**src/rtl/useq_pkg.sv**
```systemverilog
// Shared encodings and microword layout helpers for the microprogram sequencer.
package useq_pkg;

    // Sequencing operation carried in the top three bits of every microword.
    typedef enum logic [2:0] {
        OP_NEXT     = 3'd0,
        OP_JUMP     = 3'd1,
        OP_CJMP     = 3'd2,
        OP_CALL     = 3'd3,
        OP_RET      = 3'd4,
        OP_DISPATCH = 3'd5,
        OP_CCALL    = 3'd6,
        OP_HALT     = 3'd7
    } next_op_e;

    // Condition selector used by CJMP and CCALL.
    typedef enum logic [2:0] {
        COND_TRUE = 3'd0,
        COND_Z    = 3'd1,
        COND_N    = 3'd2,
        COND_C    = 3'd3,
        COND_V    = 3'd4,
        COND_NZ   = 3'd5,
        COND_NC   = 3'd6,
        COND_IRQ  = 3'd7
    } cond_sel_e;

    // Run/halt state of the sequencer.
    typedef enum logic {
        ST_RUN  = 1'b0,
        ST_HALT = 1'b1
    } seq_state_e;

    // Microword layout, LSB first: ctl, target, cond_sel, next_op.
    localparam int NEXT_OP_W  = 3;
    localparam int COND_SEL_W = 3;
    localparam int SEQ_W      = NEXT_OP_W + COND_SEL_W;
    localparam int CTL_LSB    = 0;

    // Bit positions inside the datapath flag vector {V,C,N,Z}.
    localparam int FLAG_Z = 0;
    localparam int FLAG_N = 1;
    localparam int FLAG_C = 2;
    localparam int FLAG_V = 3;

    function automatic int uwordWidth(input int uaW, input int ctlW);
        return SEQ_W + uaW + ctlW;
    endfunction

    function automatic int targetLsb(input int ctlW);
        return CTL_LSB + ctlW;
    endfunction

    function automatic int condLsb(input int uaW, input int ctlW);
        return CTL_LSB + ctlW + uaW;
    endfunction

    function automatic int opLsb(input int uaW, input int ctlW);
        return CTL_LSB + ctlW + uaW + COND_SEL_W;
    endfunction

    // Resolves the branch condition from the flags present in the fetch cycle.
    function automatic logic evalCond(input cond_sel_e sel, input logic [3:0] flags,
                                      input logic irq);
        logic c;
        case (sel)
            COND_TRUE: c = 1'b1;
            COND_Z:    c = flags[FLAG_Z];
            COND_N:    c = flags[FLAG_N];
            COND_C:    c = flags[FLAG_C];
            COND_V:    c = flags[FLAG_V];
            COND_NZ:   c = ~flags[FLAG_Z];
            COND_NC:   c = ~flags[FLAG_C];
            COND_IRQ:  c = irq;
            default:   c = 1'b0;
        endcase
        return c;
    endfunction

endpackage

```
**src/rtl/useq_if.sv**
```systemverilog
// Bundle between the sequencer and its ROMs / datapath.
// master is the sequencer side, slave is the ROM/datapath side.
interface useq_if import useq_pkg::*; #(
    parameter int UA_WIDTH  = 8,
    parameter int CTL_WIDTH = 24
) ();

    localparam int UWORD_W = uwordWidth(UA_WIDTH, CTL_WIDTH);

    logic [UA_WIDTH-1:0]  uaddr;
    logic [UWORD_W-1:0]   uword;
    logic [UA_WIDTH-1:0]  dispatch_addr;
    logic [3:0]           flags;
    logic                 irq;
    logic                 mem_wait;
    logic [CTL_WIDTH-1:0] ctl_out;
    logic                 halted;
    logic                 stack_err;

    modport master (
        output uaddr, ctl_out, halted, stack_err,
        input  uword, dispatch_addr, flags, irq, mem_wait
    );

    modport slave (
        input  uaddr, ctl_out, halted, stack_err,
        output uword, dispatch_addr, flags, irq, mem_wait
    );

endinterface

```
**src/rtl/useq_ustack.sv**
```systemverilog
// Circular micro-return stack. A push into a full stack overwrites the
// oldest entry, so the most recent STACK_DEPTH return addresses survive.
// STACK_DEPTH must be a power of two, at least 2.
module ustack #(
    parameter int UA_WIDTH    = 8,
    parameter int STACK_DEPTH = 4
) (
    input  logic                clk,
    input  logic                rst_n,
    input  logic                push_i,
    input  logic                pop_i,
    input  logic [UA_WIDTH-1:0] data_i,
    output logic                full_o,
    output logic                empty_o,
    output logic [UA_WIDTH-1:0] top_o
);

    localparam int PTR_W = $clog2(STACK_DEPTH);
    localparam int CNT_W = PTR_W + 1;
    localparam logic [CNT_W-1:0] DEPTH_CNT = CNT_W'(STACK_DEPTH);

    logic [UA_WIDTH-1:0] mem_q [STACK_DEPTH];
    logic [PTR_W-1:0]    sp_q;
    logic [PTR_W-1:0]    topIdx;
    logic [CNT_W-1:0]    cnt_q;

    assign full_o  = (cnt_q == DEPTH_CNT);
    assign empty_o = (cnt_q == '0);
    assign topIdx  = sp_q - PTR_W'(1);
    assign top_o   = mem_q[topIdx];

    // Pointer/occupancy update; entries are written only outside reset so a
    // call interrupted by reset commits nothing.
    always_ff @(posedge clk or negedge rst_n) begin
        if (!rst_n) begin
            sp_q  <= '0;
            cnt_q <= '0;
        end else if (push_i) begin
            mem_q[sp_q] <= data_i;
            sp_q        <= sp_q + PTR_W'(1);
            if (!full_o) begin
                cnt_q <= cnt_q + CNT_W'(1);
            end
        end else if (pop_i && !empty_o) begin
            sp_q  <= sp_q - PTR_W'(1);
            cnt_q <= cnt_q - CNT_W'(1);
        end
    end

endmodule

```
**src/rtl/useq.sv**
```systemverilog
// Microprogram sequencer: holds the micro-PC, decodes the sequencing fields
// of the returned microword, picks the next micro-address with no delay slot
// and registers the control field for the datapath one cycle later.
module useq import useq_pkg::*; #(
    parameter int                  UA_WIDTH    = 8,
    parameter int                  CTL_WIDTH   = 24,
    parameter int                  STACK_DEPTH = 4,
    parameter logic [UA_WIDTH-1:0] RESET_UADDR = '0,
    parameter logic [UA_WIDTH-1:0] IRQ_UADDR   = 8'hF0
) (
    input logic    clk,
    input logic    rst_n,
    useq_if.master bus
);

    localparam int TARGET_LSB = targetLsb(CTL_WIDTH);
    localparam int COND_LSB   = condLsb(UA_WIDTH, CTL_WIDTH);
    localparam int OP_LSB     = opLsb(UA_WIDTH, CTL_WIDTH);

    logic [UA_WIDTH-1:0]  uaddr_q, uaddr_d;
    logic [CTL_WIDTH-1:0] ctl_q, ctl_d;
    seq_state_e           state_q, state_d;
    logic                 stackErr_q, stackErr_d;

    next_op_e             op;
    cond_sel_e            condSel;
    logic [UA_WIDTH-1:0]  target;
    logic [CTL_WIDTH-1:0] ctlField;
    logic [UA_WIDTH-1:0]  uaddrInc;
    logic                 condTrue;

    logic                 push;
    logic                 pop;
    logic                 stkFull;
    logic                 stkEmpty;
    logic [UA_WIDTH-1:0]  stkTop;

    assign op       = next_op_e'(bus.uword[OP_LSB +: NEXT_OP_W]);
    assign condSel  = cond_sel_e'(bus.uword[COND_LSB +: COND_SEL_W]);
    assign target   = bus.uword[TARGET_LSB +: UA_WIDTH];
    assign ctlField = bus.uword[CTL_LSB +: CTL_WIDTH];
    assign uaddrInc = uaddr_q + UA_WIDTH'(1);
    assign condTrue = evalCond(condSel, bus.flags, bus.irq);

    ustack #(
        .UA_WIDTH    (UA_WIDTH),
        .STACK_DEPTH (STACK_DEPTH)
    ) u_stack (
        .clk     (clk),
        .rst_n   (rst_n),
        .push_i  (push),
        .pop_i   (pop),
        .data_i  (uaddrInc),
        .full_o  (stkFull),
        .empty_o (stkEmpty),
        .top_o   (stkTop)
    );

    // Next-address, control and halt selection; a stall freezes everything.
    always_comb begin
        uaddr_d    = uaddr_q;
        ctl_d      = ctl_q;
        state_d    = state_q;
        stackErr_d = stackErr_q;
        push       = 1'b0;
        pop        = 1'b0;
        if (!bus.mem_wait) begin
            if (state_q == ST_HALT) begin
                ctl_d = '0;
                if (bus.irq) begin
                    uaddr_d = IRQ_UADDR;
                    state_d = ST_RUN;
                end
            end else begin
                ctl_d = ctlField;
                case (op)
                    OP_NEXT:     uaddr_d = uaddrInc;
                    OP_JUMP:     uaddr_d = target;
                    OP_CJMP:     uaddr_d = condTrue ? target : uaddrInc;
                    OP_CALL: begin
                        push    = 1'b1;
                        uaddr_d = target;
                    end
                    OP_RET: begin
                        pop     = 1'b1;
                        uaddr_d = stkEmpty ? RESET_UADDR : stkTop;
                    end
                    OP_DISPATCH: uaddr_d = bus.dispatch_addr;
                    OP_CCALL: begin
                        push    = condTrue;
                        uaddr_d = condTrue ? target : uaddrInc;
                    end
                    OP_HALT: begin
                        state_d = ST_HALT;
                        ctl_d   = '0;
                    end
                    default:     uaddr_d = uaddrInc;
                endcase
                stackErr_d = stackErr_q | (push & stkFull) | (pop & stkEmpty);
            end
        end
    end

    // Micro-PC, control register, run/halt state and sticky stack error.
    always_ff @(posedge clk or negedge rst_n) begin
        if (!rst_n) begin
            uaddr_q    <= RESET_UADDR;
            ctl_q      <= '0;
            state_q    <= ST_RUN;
            stackErr_q <= 1'b0;
        end else begin
            uaddr_q    <= uaddr_d;
            ctl_q      <= ctl_d;
            state_q    <= state_d;
            stackErr_q <= stackErr_d;
        end
    end

    assign bus.uaddr     = uaddr_q;
    assign bus.ctl_out   = ctl_q;
    assign bus.halted    = (state_q == ST_HALT);
    assign bus.stack_err = stackErr_q;

endmodule

```
**src/flat_wrapper.sv**
```systemverilog
// flat-port wrapper written by rule: the top's interface ports become plain ports
module useq_flat import useq_pkg::*;
#(
    parameter int                  UA_WIDTH    = 8,
    parameter int                  CTL_WIDTH   = 24,
    parameter int                  STACK_DEPTH = 4,
    parameter logic [UA_WIDTH-1:0] RESET_UADDR = '0,
    parameter logic [UA_WIDTH-1:0] IRQ_UADDR   = 8'hF0
)
  (clk, rst_n, bus_uaddr, bus_ctl_out, bus_halted, bus_stack_err, bus_uword, bus_dispatch_addr, bus_flags, bus_irq, bus_mem_wait);
  useq_if #(.UA_WIDTH(UA_WIDTH), .CTL_WIDTH(CTL_WIDTH)) bus_i ();
  input logic clk;
  input logic rst_n;
  output wire logic [$bits(bus_i.uaddr)-1:0] bus_uaddr;
  output wire logic [$bits(bus_i.ctl_out)-1:0] bus_ctl_out;
  output wire logic [$bits(bus_i.halted)-1:0] bus_halted;
  output wire logic [$bits(bus_i.stack_err)-1:0] bus_stack_err;
  input wire logic [$bits(bus_i.uword)-1:0] bus_uword;
  input wire logic [$bits(bus_i.dispatch_addr)-1:0] bus_dispatch_addr;
  input wire logic [$bits(bus_i.flags)-1:0] bus_flags;
  input wire logic [$bits(bus_i.irq)-1:0] bus_irq;
  input wire logic [$bits(bus_i.mem_wait)-1:0] bus_mem_wait;
  assign bus_uaddr = bus_i.uaddr;
  assign bus_ctl_out = bus_i.ctl_out;
  assign bus_halted = bus_i.halted;
  assign bus_stack_err = bus_i.stack_err;
  assign bus_i.uword = bus_uword;
  assign bus_i.dispatch_addr = bus_dispatch_addr;
  assign bus_i.flags = bus_flags;
  assign bus_i.irq = bus_irq;
  assign bus_i.mem_wait = bus_mem_wait;
  useq #(.UA_WIDTH(UA_WIDTH), .CTL_WIDTH(CTL_WIDTH), .STACK_DEPTH(STACK_DEPTH), .RESET_UADDR(RESET_UADDR), .IRQ_UADDR(IRQ_UADDR)) u_core (.clk(clk), .rst_n(rst_n), .bus(bus_i));
endmodule
```
**config.mk**
```make
export PLATFORM = asap7
export DESIGN_NAME = useq_flat
export DESIGN_NICKNAME = d
export VERILOG_FILES = /design/src/rtl/useq_pkg.sv /design/src/rtl/useq_if.sv /design/src/rtl/useq_ustack.sv /design/src/rtl/useq.sv /design/src/flat_wrapper.sv
export SDC_FILE = /design/constraint.sdc
export NUM_CORES = 1
export LEC_CHECK = 0
export BUFFER_PORTS_ARGS = -buffer_cell BUFx2_ASAP7_75t_R
export CORE_MARGIN = 0.5
export CORE_UTILIZATION = 55
export CORNER = BC
export CTS_CLUSTER_DIAMETER = 30
export DETAILED_ROUTE_END_ITERATION = 10
export GPL_TIMING_DRIVEN = 0
export PLACE_DENSITY = 0.92
export SYNTH_ARGS = -nofsm -noshare
export SYNTH_HDL_FRONTEND = slang
export SYNTH_SLANG_ARGS = --single-unit
```
**constraint.sdc**
```tcl
# times in ps, capacitances in fF
create_clock -name clk -period 240 [get_ports clk]
set_input_delay 36 -clock clk [delete_from_list [all_inputs] [get_ports clk]]
set_output_delay 36 -clock clk [all_outputs]
set_load 10 [all_outputs]
```
==> results of run 1 <==
## placed cells by master (no fill, tap or decap), types with 6 or more instances in the layout
cell type,n
AND2x2_ASAP7_75t_R,12
AND3x1_ASAP7_75t_R,22
AO21x1_ASAP7_75t_R,27
AO221x1_ASAP7_75t_R,10
AO22x1_ASAP7_75t_R,25
AOI21x1_ASAP7_75t_R,12
BUFx2_ASAP7_75t_R,137
DFFASRHQNx1_ASAP7_75t_R,39
DFFHQNx1_ASAP7_75t_R,32
INVx1_ASAP7_75t_R,63
NAND2x1_ASAP7_75t_R,31
OA211x2_ASAP7_75t_R,12
OA21x2_ASAP7_75t_R,25
OAI21x1_ASAP7_75t_R,8
OR2x2_ASAP7_75t_R,6
OR3x1_ASAP7_75t_R,7
TIEHIx1_ASAP7_75t_R,39
XNOR2x2_ASAP7_75t_R,10
## stage by stage
stage | worst slack [ps] | hold WS, ps | total power [mW] | area [sq um] | cells
global route | 15.4 | 7.08 | 1.84 | 68.6 | 634
global placement | 1.52 | 34.8 | 1.51 | 65.4 | 594
finish | 22.0 | 9.69 | 1.79 | 68.6 | 634
CTS | 23.5 | 8.43 | 1.79 | 68.6 | 634
floorplan | 27.2 | 19.1 | 1.39 | 57.0 | 435
detailed placement | -0.0703 | 35.2 | 1.52 | 65.4 | 594
## worst max path at each step
stage                                 endpoint  slack [ps]  cells after the start
floorplan                  u_core.bus.uaddr[0]          27                      6
global placement    u_core.u_stack.mem_q[3][7]           2                      6
finish              u_core.u_stack.mem_q[3][6]          22                      7
detailed placement  u_core.u_stack.mem_q[3][7]       -0.07                      6
CTS                 u_core.u_stack.mem_q[3][6]          24                      7
global route        u_core.u_stack.mem_q[3][6]          15                      7
## final cells by class
cell class / count / area (sq um)
fill: 430 / 31.2
multi-input combinational: 237 / 26.3
sequential: 71 / 24.1
timing repair buffer: 109 / 7.95
inverter: 64 / 2.83
tap: 74 / 2.16
buffer: 24 / 2.04
tie: 39 / 1.71
clock buffer: 14 / 1.28
clock inverter: 2 / 0.160
## metal layers
layer	part of all wire, %	wire, microns	GRT usage (%)	up-vias
M1	-	-	-	1645
M2	32	373	26.1	2377
M3	53	621	26.6	342
M4	12	145	3.49	53
M5	3.0	35	3.37	0
M6	0	0	0	0
M7	0	0	0	-
## kinds of logic (layout without fill, tap and decap cells)
group / Yosys count / after routing / share of synthesized area [%]
xor gates and xnor gates: 11 / 11 / 3.21
buffers and inverters: 88 / 213 / 8.80
AOI/OAI and AO/OA: 132 / 132 / 28.3
other: 1 / 39 / 0.0790
and+or+nand+nor: 94 / 94 / 16.0
DFF: 71 / 71 / 43.6
## power groups by stage
stage	Combinational, mW	Clock (mW)	Sequential (mW)
6_report	0.837	0.268	0.688
4_1_cts	0.832	0.269	0.687
3_3_place_gp	0.809	0	0.701
5_1_grt	0.866	0.283	0.694
2_1_floorplan	0.701	0	0.693
3_5_place_dp	0.821	0	0.702
## flip-flops by register name (all words and copies together), names as in the netlist
signal and count:
u_core.u_stack.mem_q 32, u_core.bus.halted 1, u_core.u_stack.cnt_q 3, u_core.bus.uaddr 8, u_core.bus.stack_err 1, u_core.bus.ctl_out 24, u_core.u_stack.sp_q 2
## critical path, cell delays in order, from the launching register on
cell,delay [ps]
DFFASRHQNx1_ASAP7_75t_R,41
BUFx2_ASAP7_75t_R,21
INVx1_ASAP7_75t_R,28
AND5x1_ASAP7_75t_R,37
OAI21x1_ASAP7_75t_R,25
BUFx3_ASAP7_75t_R,29
NAND2x1_ASAP7_75t_R,10
OA21x2_ASAP7_75t_R,16
## timing repair
item / 4_1_cts / 5_1_grt
hold buffers: 24 / 0
setup buffers: 0 / 0
hold endpoints to repair: 24 / 0
endpoints found under the setup margin: 0 / 0
==> impl.org, run 1 <==
** Status
- The run finished with clean final reports.

** Synthesis
- The biggest area contributor in the post-synthesis netlist is DFFASRHQNx1_ASAP7_75t_R.
- Mean instance size in the synthesized netlist :: 0.139 sq um
- For this run, the number of Yosys warnings is 1.
- Post-synth top cells :: 63 x INVx1_ASAP7_75t_R, 39 x DFFASRHQNx1_ASAP7_75t_R, 32 x DFFHQNx1_ASAP7_75t_R
- Portion of synthesized cell area occupied by the leading cell type :: 26.7%
- Synthesis instantiated 37 different standard cells from the library.
- Most frequently used cell type in the post-synthesis netlist :: INVx1_ASAP7_75t_R
- Top cells by area, synth :: DFFASRHQNx1_ASAP7_75t_R 27%, DFFHQNx1_ASAP7_75t_R 17%, AO22x1_ASAP7_75t_R 5.9%, INVx1_ASAP7_75t_R 5.0%, NAND2x1_ASAP7_75t_R 4.9%
- Sequential cells were found to cover 43.6% of the synthesized design area.
- Counting flops and latches in the post-synthesis netlist gives 71.
- Post-Syn Area :: 55.4 sq um
- Fraction of registers with async set or reset after synthesis :: 54.9%
- After technology mapping, the gate count stands at 397.
- Main synth FF type :: DFFASRHQNx1_ASAP7_75t_R

** Setup path
- The endpoint identified for the worst register-to-register timing path is u_core.u_stack.mem_q[3][6].
- WS Path Type :: flop to flop
- Tracing the worst setup path back leads to its startpoint at u_core.u_stack.sp_q[0].
- STA puts the critical path data required time at 279 ps.
- Setup slack on the worst reg-to-reg path comes out at 22 ps.
- Data arrives at the worst endpoint at 257 ps.
- The number of cells on the worst reg-to-reg path is 7.
- Category of the worst setup path launch point :: flop
- Worst-path fanout max :: 10
- The worst setup path is captured at a flop.
- The startpoint identified for the worst register-to-register timing path is u_core.u_stack.sp_q[0].

** Pwr
- Share of power burned in combinational logic :: 46.7%
- Power share of the clock group :: 15.0%
- For this design the ratio of total power to cell area is 26100 nW/um^2.
- Across the VDD grid, the largest voltage drop is 8.58 mV.
- Net switching is 38.7% of the power.
- Static power due to leakage :: 35.8 nW
- In this run, flip-flops and latches consume 38.4% of the power.
- For this design the total switching power over the nets is 0.694 mW.
- Internal Dissipation :: 1.10 mW

** Clock tree
- Source-to-sink clock delay at the later pin of the worst-skew pair :: 46 ps
- Clock-pin slew was measured on the worst setup and hold paths at 25 ps.
- TritonCTS built the clock tree.
- The H-tree generated during clock tree synthesis spans 3 levels.
- Clock tree synthesis inserted a total of 9 buffers.
- Root Buffer :: BUFx2_ASAP7_75t_R
- Maximum clock path buffer count :: 2
- Clock tree synthesis found a total of 71 sinks.
- Resize count post-CTS :: 0

** Global route
- Leftover overflow at the end of global routing :: 0
- Global-route wire length before repair :: 1920 microns
- Global Route Usage Sum :: 12.2%
- Entering global routing, the biggest net connects 44 pins.
- The via count of the first global-routing pass came to 4108.

** STA
- At the pin with the least slew margin, the transition time is 135 ps.
- Setup repair after global routing left no endpoint under its margin.
- Number of setup violations in the final report :: 0
- After routing, the total negative slack on setup checks comes to 0 ps.
- Tightest slew margin relative to the limit :: 57.8%
- Subtracting the final worst setup slack from the clock period gives 218 ps.
- Derived from the worst setup path, the maximum achievable clock frequency is 4590 MHz.
- The number of failing hold endpoints at the final stage was 0.
- The max-slew violation count was 0.
- Period Utilization, post-route :: 90.8%
- Between clock sinks in the finished design, the worst skew comes to 3.96 ps.

** Die
- The die is 11.0 microns tall.
- Floorplan die area :: 122 sq um
- Starting density of the core :: 55.5%
- 88 I/O pins were placed.
- The die is 11.0 microns wide.
- The initialized floorplan defines 37 standard-cell rows.
- Floorplan Core Area :: 99.8 sq um

** Cells and area
- The post-route netlist has 40.5% of its cells at a drive strength greater than 1.
- The final layout contains 609 nets.
- The area growth from synthesis to layout is 23.9%.
- The number of antenna diodes in the final layout is 0.
- For this run, the share of the core covered by cells in the final layout is 68.7%.

** Routing
- The detailed router placed 4417 vias in this run.
- After detailed routing, the number of remaining DRC violations is 0.
- The count of nets left with antenna violations once routing finished came out at 0.
- Final routed wirelength across all metal layers :: 1180 microns
- Detailed-route wire length per cell :: 1.85 microns
- Vias per cell :: 6.97
- Iteration-0 DRC count of the detailed router :: 146
- Number of optimization iterations in the first detailed-route pass :: 4

** Hold path
- Class of the worst hold path :: input pin to flop
- The worst hold path terminates at u_core.bus.ctl_out[15].
- Along the worst hold path, the cell count comes to 2.
- Start point of the worst hold path :: bus_mem_wait

** Placement
- The congestion estimate from routability-driven global placement came to 0.583.
- Port Buffers :: 85
- Summed over all nets, the half-perimeter wirelength after detailed placement is 900 microns.

** Flow run
- Reported max-cap violation count :: 0
Note: power is estimated with default switching activity, not from simulation.
==> inputs of run 2 (changes only) <==
==> constraint.sdc (replaced) <==
# times in ps, capacitances in fF
create_clock -name clk -period 217 [get_ports clk]
set_input_delay 32.55 -clock clk [delete_from_list [all_inputs] [get_ports clk]]
set_output_delay 32.55 -clock clk [all_outputs]
set_load 10 [all_outputs]
==> run 2 against run 1 <==
Effect of this change: critical path depth unchanged; first-iteration DRC count unchanged; final area about the same; combinational power increased by 11%; total power increased by 11%; critical path type unchanged; critical endpoint is now u_core.bus.uaddr[7]; largest power group unchanged.
==> impl.org, run 2 (same netlist as run 1, synthesis figures left out) <==
** Status
- The run finished with clean final reports.

** Cells and area
- The register with the most flip-flops in the final layout is u_core.u_stack.mem_q.
- Utilization after layout :: 68.7% (about the same)
- The library cells used most frequently in the layout, excluding fill and tap cells, are 137 x BUFx2_ASAP7_75t_R, 62 x INVx1_ASAP7_75t_R, 39 x DFFASRHQNx1_ASAP7_75t_R, 39 x TIEHIx1_ASAP7_75t_R, 32 x DFFHQNx1_ASAP7_75t_R.
- The flip-flop count of the largest register after layout came to 32 (unchanged).
- Most common library cell in the layout ignoring fill and taps :: BUFx2_ASAP7_75t_R
- The share of layout cells above drive strength 1 is 40.7% (+0.18 points).
- Final instance area :: 68.6 sq um (about the same)
- Filler Cell Count :: 429 (-0.23%)
- The total number of nets in the final design came to 609 (unchanged).
- The relative area change from synthesis to final layout came to 23.9% (about the same).
- Diodes inserted :: 0 (unchanged)

** Setup path
- Register-to-Register Path Depth :: 7 (unchanged)
- WS Path Type :: flop to flop
- Kind of cell with the highest combined delay on the critical path :: simple AND/OR/NAND/NOR gates
- The critical path goes through BUFx3 > OR4x1 > OR2x2 > OR3x1 > XNOR2x2 > NOR3x1 > OA31x2.
- Slowest stage cell, crit path :: DFFASRHQNx1_ASAP7_75t_R
- Max incr delay on CP :: 42 ps (about the same)
- The arrival time at the worst endpoint was 242 ps (-15 ps).
- The worst setup path is launched from a flop.
- STA classifies the critical path endpoint as a flop.
- Count of buffering cells on the critical path with inverters included :: 1 (-2)
- Required arrival time at the worst endpoint :: 250 ps (-29 ps)
- Worst-path fanout max :: 8 (-2)
- The logic depth of the worst path, buffers included came to 7 (unchanged).

** Pwr
- The part of the total power dissipated in the clock network is 14.9% (about the same).
- The worst voltage drop across the vdd grid is 9.49 mV (+11%).
- The leakage dissipation is 35.8 nW (about the same).
- Sequential power share :: 38.4% (about the same)
- The total internal power was 1.22 mW (+11%).
- Power per standard cell area :: 28900 nW/um^2 (+11%)
- Share of power burned in combinational logic :: 46.7% (about the same)
- Share of total power consumed by net switching :: 38.7% (about the same)
- The switching power summed over all nets was 0.769 mW (+11%).

** STA
- The worst hold slack after final layout is 6.24 ps (-3.45 ps).
- The post-layout minimum cycle time was 208 ps (-9.70 ps).
- RSZ-0062 raised after global routing :: false
- The number of failing setup endpoints in the final timing report was 0 (unchanged).
- The normalized max-slew margin was 57.8% (about the same).
- Number of slew-limit violations in the final report :: 0 (unchanged)
- Number of hold-slack violations in the final timing report :: 0 (unchanged)
- The post-route clock skew came to 3.98 ps (+0.0237 ps).
- The actual slew at the worst max-slew pin was 135 ps (+0.151 ps).
- The fraction of the cycle the final worst path needs is 96.0% (+5.2 points).
- Max frequency :: 4800 MHz (+4.7%)
- Slack of the critical path :: 8.68 ps (-13.3 ps)

** Routing
- Number of optimization iterations in the first detailed-route pass :: 4 (unchanged)
- The wire length on M4 was 144 microns (-0.69%).
- The sum of routed wire length over all layers came to 1180 microns (unchanged).
- The number of routed nets with antenna violations was 0 (unchanged).
- Via count of the routed design :: 4418 (+0.023%)
- M2 routed wirelength after detailed routing :: 374 microns (+0.27%)
- Number of design rule violations left after detail routing :: 0 (unchanged)
- The wire length per cell after detailed routing was 1.85 microns (unchanged).
- Uppermost layer routed :: M5
- M3 Routed Length :: 622 microns (+0.16%)
- Vias per cell :: 6.97 (about the same)
- The detailed router's first-iteration violation count is 146 (unchanged).

** Flow run
- The number of max-cap violations came to 0 (unchanged).

** Die
- The core area is 99.8 sq um (unchanged).
- The effective utilization at floorplan was 55.5% (unchanged).
- Floorplan die area :: 122 sq um (unchanged)
- The I/O pin count was 88 (unchanged).
- Chip Width :: 11.0 microns (unchanged)
- The height of the die came to 11.0 microns (unchanged).
- Standard-cell row count :: 37 (unchanged)

** Hold path
- Hold depth :: 2 (unchanged)
- Class of the worst hold path :: input pin to flop

** Clock tree
- TritonCTS built the clock tree.
- Post-CTS Setup Repair Bufs :: 0 (unchanged)
- The latest clock arrival within the worst-skew pair was 46 ps (about the same).
- Maximum clock path buffer count :: 2 (unchanged)
- Root Buffer :: BUFx2_ASAP7_75t_R
- Count of clock tree sinks :: 71 (unchanged)
- Clock-pin slew on the worst setup and hold paths :: 24 ps (about the same)
- The TritonCTS buffer count came to 9 (unchanged).
- H-tree lvl count :: 3 (unchanged)

** Placement
- Port Buffers :: 85 (unchanged)
- The setup slack at placement was -19.6 ps (-19.5 ps).
- The global placer's final weighted congestion came to 0.583 (unchanged).
- Estimated wirelength of the detail-placed design :: 900 microns (unchanged)
- The instance area at placement is 65.4 sq um (unchanged).

** Global route
- Largest net degree at the start of global routing :: 44 (unchanged)
- Global-route wire length before repair :: 1920 microns (unchanged)
- Global Route Usage Sum :: 12.2% (unchanged)
- The via count of the first global-routing pass came to 4108 (unchanged).
- The leftover overflow at the end of global routing was 0 (unchanged).
run 2: cell count changes in the layout (fill, tap and decap cells not counted):
cell	delta
INVx1_ASAP7_75t_R	-1
INVx2_ASAP7_75t_R	+1
run 2: worst register-to-register path, stage by stage, from the launching register on:
cell	delay, ps
DFFASRHQNx1_ASAP7_75t_R	42
BUFx3_ASAP7_75t_R	20
OR4x1_ASAP7_75t_R	32
OR2x2_ASAP7_75t_R	22
OR3x1_ASAP7_75t_R	25
XNOR2x2_ASAP7_75t_R	25
NOR3x1_ASAP7_75t_R	11
OA31x2_ASAP7_75t_R	20
run 2: cell type report:
class                   count  area (sq um)  share of cell area [%]
tie cells                  39          1.71                    2.49
repair buffers            109          7.95                    11.6
multi-input cells         237          26.3                    38.4
flip-flops and latches     71          24.1                    35.2
plain buffers              24          2.04                    2.98
clock inverters             2         0.160                   0.234
clock buffers              14          1.28                    1.87
inverters                  64          2.84                    4.15
well taps                  74          2.16                    3.15
run 2: through the flow:
stage	setup TNS [ps]	std cells	power, mW
after floorplan	0	435	1.54
after global placement	-56.9	594	1.67
after detailed placement	-67.6	594	1.68
after CTS	0	634	1.98
after global routing	0	634	2.04
final	0	634	1.98
run 2: power by group through the flow:
stage	combinational [mW]	clock, mW	sequential [mW]
after CTS	0.920	0.297	0.760
after global routing	0.959	0.312	0.768
final	0.926	0.297	0.761
after global placement	0.895	0	0.775
after floorplan	0.775	0	0.766
after detailed placement	0.908	0	0.777
run 2: timing repair:
action                     4_1_cts  5_1_grt
hold buffers                    24        0
hold endpoints to repair        24        0
setup endpoints to repair        0        2
resized for setup                0        1
run 2: final timing paths:
path,start,endpoint,slack (ps)
worst min register to register,u_core.u_stack.mem_q[0][7],u_core.u_stack.mem_q[0][7],36
worst min-delay path,bus_mem_wait,u_core.bus.ctl_out[15],6
min in group asynchronous,rst_n,u_core.bus.ctl_out[0],7
worst max-delay path,u_core.bus.uaddr[0],u_core.bus.uaddr[7],9
worst max register to register,u_core.bus.uaddr[0],u_core.bus.uaddr[7],9
max in group asynchronous,rst_n,u_core.u_stack.cnt_q[2],180
run 2: per-layer routing:
metal / vias to the layer above / track usage (%)
M7: - / 0
M6: 0 / 0
M5: 0 / 3.37
M4: 53 / 3.49
M3: 342 / 26.6
M2: 2378 / 26.1
M1: 1645 / -
==> inputs of run 3 (changes only) <==
--- a/config.mk
+++ b/config.mk
@@ -7,12 +7,14 @@
 export LEC_CHECK = 0
 export BUFFER_PORTS_ARGS = -buffer_cell BUFx2_ASAP7_75t_R
 export CORE_MARGIN = 0.5
-export CORE_UTILIZATION = 55
+export CORE_UTILIZATION = 56
 export CORNER = BC
 export CTS_CLUSTER_DIAMETER = 30
 export DETAILED_ROUTE_END_ITERATION = 10
 export GPL_TIMING_DRIVEN = 0
-export PLACE_DENSITY = 0.92
+export PLACE_DENSITY = 0.93
+export RECOVER_POWER = 25
+export SETUP_SLACK_MARGIN = 2.0
 export SYNTH_ARGS = -nofsm -noshare
 export SYNTH_HDL_FRONTEND = slang
 export SYNTH_SLANG_ARGS = --single-unit
==> run 3 against run 2 <==
Effect of this change: the flow now finishes with violations (negative hold slack); total power is 1.6% higher; clock skew up 0.91 ps; sequential power hardly changed; hold slack got worse by 6.3 ps; cell count increased by 0.32%; clock power increased by 8.4%; worst setup slack lost 0.65 ps; critical path type unchanged; largest cell class unchanged; largest power group unchanged.
==> impl.org, run 3 (same netlist as run 1, synthesis figures left out) <==
** Placement
- Routability congestion estimate :: 0.583 (about the same)
- The cell count after placement was 592 (-0.34%).
- The placed wire-length estimate after detailed placement came to 873 microns (-2.9%).
- The quantity of I/O buffers inserted on ports is 85 (unchanged).

** Cells and area
- Post-layout net count :: 613 (+0.66%)
- Fraction of layout cells with a size suffix above 1 :: 41.1% (+0.42 points)
- The share of the core filled with cells in the final layout is 71.8% (+3.1 points).
- Register name with the most flops :: u_core.u_stack.mem_q
- Diodes inserted :: 0 (unchanged)
- The area of combinational cells with multiple inputs is 26.3 sq um (unchanged).
- The library cell used most frequently in the layout, excluding fill and tap cells, is BUFx2_ASAP7_75t_R.
- Filler Cell Count :: 404 (-5.8%)
- Post-Layout Cell Count :: 636 (+0.32%)
- The flip-flop count of the largest register after layout came to 32 (unchanged).
- Highest-count cells in the layout ignoring fill and taps :: 136 x BUFx2_ASAP7_75t_R, 62 x INVx1_ASAP7_75t_R, 39 x DFFASRHQNx1_ASAP7_75t_R, 39 x TIEHIx1_ASAP7_75t_R, 32 x DFFHQNx1_ASAP7_75t_R
- Relative area change from synthesis to final layout :: 24.6%
- Area of all sequential standard cells :: 24.1 sq um (unchanged)

** Pwr
- Switching power of the nets :: 0.791 mW (+2.9%)
- The power after layout was 2.02 mW (+1.6%).
- Share of power burned in combinational logic :: 46.2% (-0.5 points)
- The share of total power consumed by net switching came to 39.2% (+0.48 points).
- The worst voltage drop across the vdd grid was 9.99 mV (+5.3%).
- Internal Dissipation :: 1.23 mW (+0.83%)
- Sequential power share :: 37.9% (-0.5 points)
- Power share of the clock group :: 16.0% (+1.1 points)
- Static power due to leakage :: 36.4 nW (+1.7%)
- The power density over the cells came to 29200 nW/um^2 (+1.0%).

** STA
- The number of failing hold endpoints at the final stage came to 1 (+1).
- The achievable frequency is 4790 MHz (-0.31%).
- Transition time of the tightest slew-check pin :: 138 ps (+2.79 ps)
- The max-slew violation count was 0 (unchanged).
- The worst hold slack after final layout came to -0.0931 ps (-6.34 ps).
- Setup repair after global routing left no endpoint under its margin.
- The normalized max-slew margin is 56.9% (-0.87 points).
- Final worst path period need :: 209 ps (+0.652 ps)
- The post-route setup TNS was 0 ps (unchanged).
- The number of failing setup endpoints in the final timing report is 0 (unchanged).
- Period Utilization, post-route :: 96.3% (+0.30 points)
- Clock skew :: 4.89 ps (+0.906 ps)

** Global route
- Via count of the first global-routing pass :: 4167 (+1.4%)
- Global-route wire length before repair :: 1950 microns (+2.0%)
- The largest net degree at the start of global routing was 44 (unchanged).
- Global Route Usage Sum :: 12.6% (+0.35 points)
- Leftover overflow at the end of global routing :: 0 (unchanged)

** Setup path
- Count of buffering cells on the critical path with inverters included :: 2 (+1)
- The minimum setup slack among reg-to-reg paths came to 8 ps (about the same).
- The worst setup path is captured at a flop.
- Endpoint of the worst setup timing path :: u_core.bus.uaddr[1]
- Reg-to-reg endpoint :: u_core.bus.uaddr[1]
- Kind of cell with the highest combined delay on the critical path :: flip-flops
- Startpoint of the worst setup timing path :: u_core.bus.halted
- The arrival time at the worst endpoint is 243 ps (+2 ps).
- The logic depth of the worst path, buffers included is 6 (-1).
- The worst setup path is launched from a flop.
- Register-to-Register Path Depth :: 6 (-1)
- Required arrival time at the worst endpoint :: 251 ps (about the same)
- WS Path Type :: flop to flop
- The largest individual stage delay along the critical path comes from the cell DFFASRHQNx1_ASAP7_75t_R.
- Worst-path fanout max :: 5 (-3)
- Max incr delay on CP :: 59 ps (+17 ps)
- The worst register-to-register path begins at u_core.bus.halted.
- The critical path goes through INVx1 > OR3x1 > OR3x1 > AO21x1 > INVx1 > AO222x2.

** Die
- Floorplan die area :: 120 sq um (-1.6%)
- Floorplan Core Area :: 96.1 sq um (-3.8%)
- The height of the die was 10.9 microns (-0.82%).
- The effective utilization at floorplan came to 57.6% (+2.2 points).
- Chip Width :: 10.9 microns (-0.82%)
- Number of top-level pins :: 88 (unchanged)
- Standard-cell row count :: 36 (-2.7%)

** Clock tree
- TritonCTS built the clock tree.
- Source-to-sink clock delay at the later pin of the worst-skew pair :: 48 ps (+2 ps)
- H-tree lvl count :: 3 (unchanged)
- The clock transition at the register clock pins on the worst setup and hold paths after CTS is 29 ps (+5 ps).
- Maximum clock path buffer count :: 2 (unchanged)
- The number of sinks handled by clock tree synthesis is 71 (unchanged).
- The tree is rooted in a BUFx2_ASAP7_75t_R.
- CTS Buf Count :: 9 (unchanged)

** Routing
- The wire length on M4 was 155 microns (+7.6%).
- The wire length on M3 was 633 microns (+1.8%).
- Number of nets still failing antenna checks after routing :: 0 (unchanged)
- The detailed router's first-iteration violation count was 170 (+16%).
- Detailed-route wire length per cell :: 1.89 microns (+2.1%)
- Number of optimization iterations in the first detailed-route pass :: 6 (+2)
- Via count of the routed design :: 4439 (+0.48%)
- Final routed wirelength across all metal layers :: 1210 microns (+2.5%)
- Vias per cell :: 6.98 (+0.16%)
- M2 routed wirelength after detailed routing :: 381 microns (+1.9%)
- The total DRC errors in the routed layout is 0 (unchanged).

** Status
- The run finished, with violations left.
- The checks that failed: negative hold slack.

** Flow run
- The number of max-cap violations was 0 (unchanged).

** Hold path
- The tightest min-delay check is of the input pin to asynchronous set/reset pin type.
-- run 3: final cells by class --
cell class,instances,area share (%)
flip-flops and latches,71,35.0
tie cells,39,2.47
multi-input cells,237,38.2
clock inverters,5,0.571
clock buffers,11,1.69
well taps,72,3.04
repair buffers,113,12.0
inverters,64,4.12
plain buffers,24,2.96
-- run 3: through the flow --
| step | hold slack [ps] | area [sq um] | setup slack [ps] |
|---|---|---|---|
| global route | 1.70 | 69.0 | 4.62 |
| floorplan | 15.6 | 57.0 | 4.22 |
| finish | -0.0931 | 69.0 | 8.03 |
| global placement | 34.7 | 65.3 | -18.2 |
| detailed placement | 35.1 | 65.3 | -19.8 |
| CTS | 2.41 | 68.6 | 6.79 |
-- run 3: repair_timing --
item | in CTS | in global routing
endpoints found under the hold margin | 24 | 1
hold buffers | 24 | 1
setup buffers | 0 | 3
resized for setup | 1 | 0
setup endpoints to repair | 2 | 2
pin swaps | 0 | 1
-- run 3: how the worst min path moves through the flow --
stage                     cells past startpoint  slack (ps)                    endpoint                  startpoint
final                                         1       -0.09      u_core.bus.ctl_out[21]                       rst_n
after global routing                          3           2       u_core.bus.ctl_out[7]                bus_uword[7]
after CTS                                     2           2      u_core.bus.ctl_out[14]                bus_mem_wait
after detailed placement                      1          35  u_core.u_stack.mem_q[0][7]  u_core.u_stack.mem_q[0][7]
after global placement                        1          35  u_core.u_stack.mem_q[0][6]  u_core.u_stack.mem_q[0][6]
after floorplan                               0          16       u_core.bus.ctl_out[0]                       rst_n
-- run 3: power groups by stage --
stage | clock network [mW] | logic, mW | registers, mW
after floorplan | 0 | 0.775 | 0.766
after global placement | 0 | 0.894 | 0.776
after detailed placement | 0 | 0.905 | 0.777
after CTS | 0.322 | 0.920 | 0.761
after global routing | 0.337 | 0.963 | 0.769
final | 0.322 | 0.931 | 0.763
-- run 3: routing by layer --
metal  vias up  part of all wire (%)  track usage (%)
M5           0                   2.9             3.62
M7           -                     0                0
M1        1653                     -                -
M2        2356                    32             27.1
M4          55                    13             3.66
M6           0                     0                0
M3         375                    53             26.9
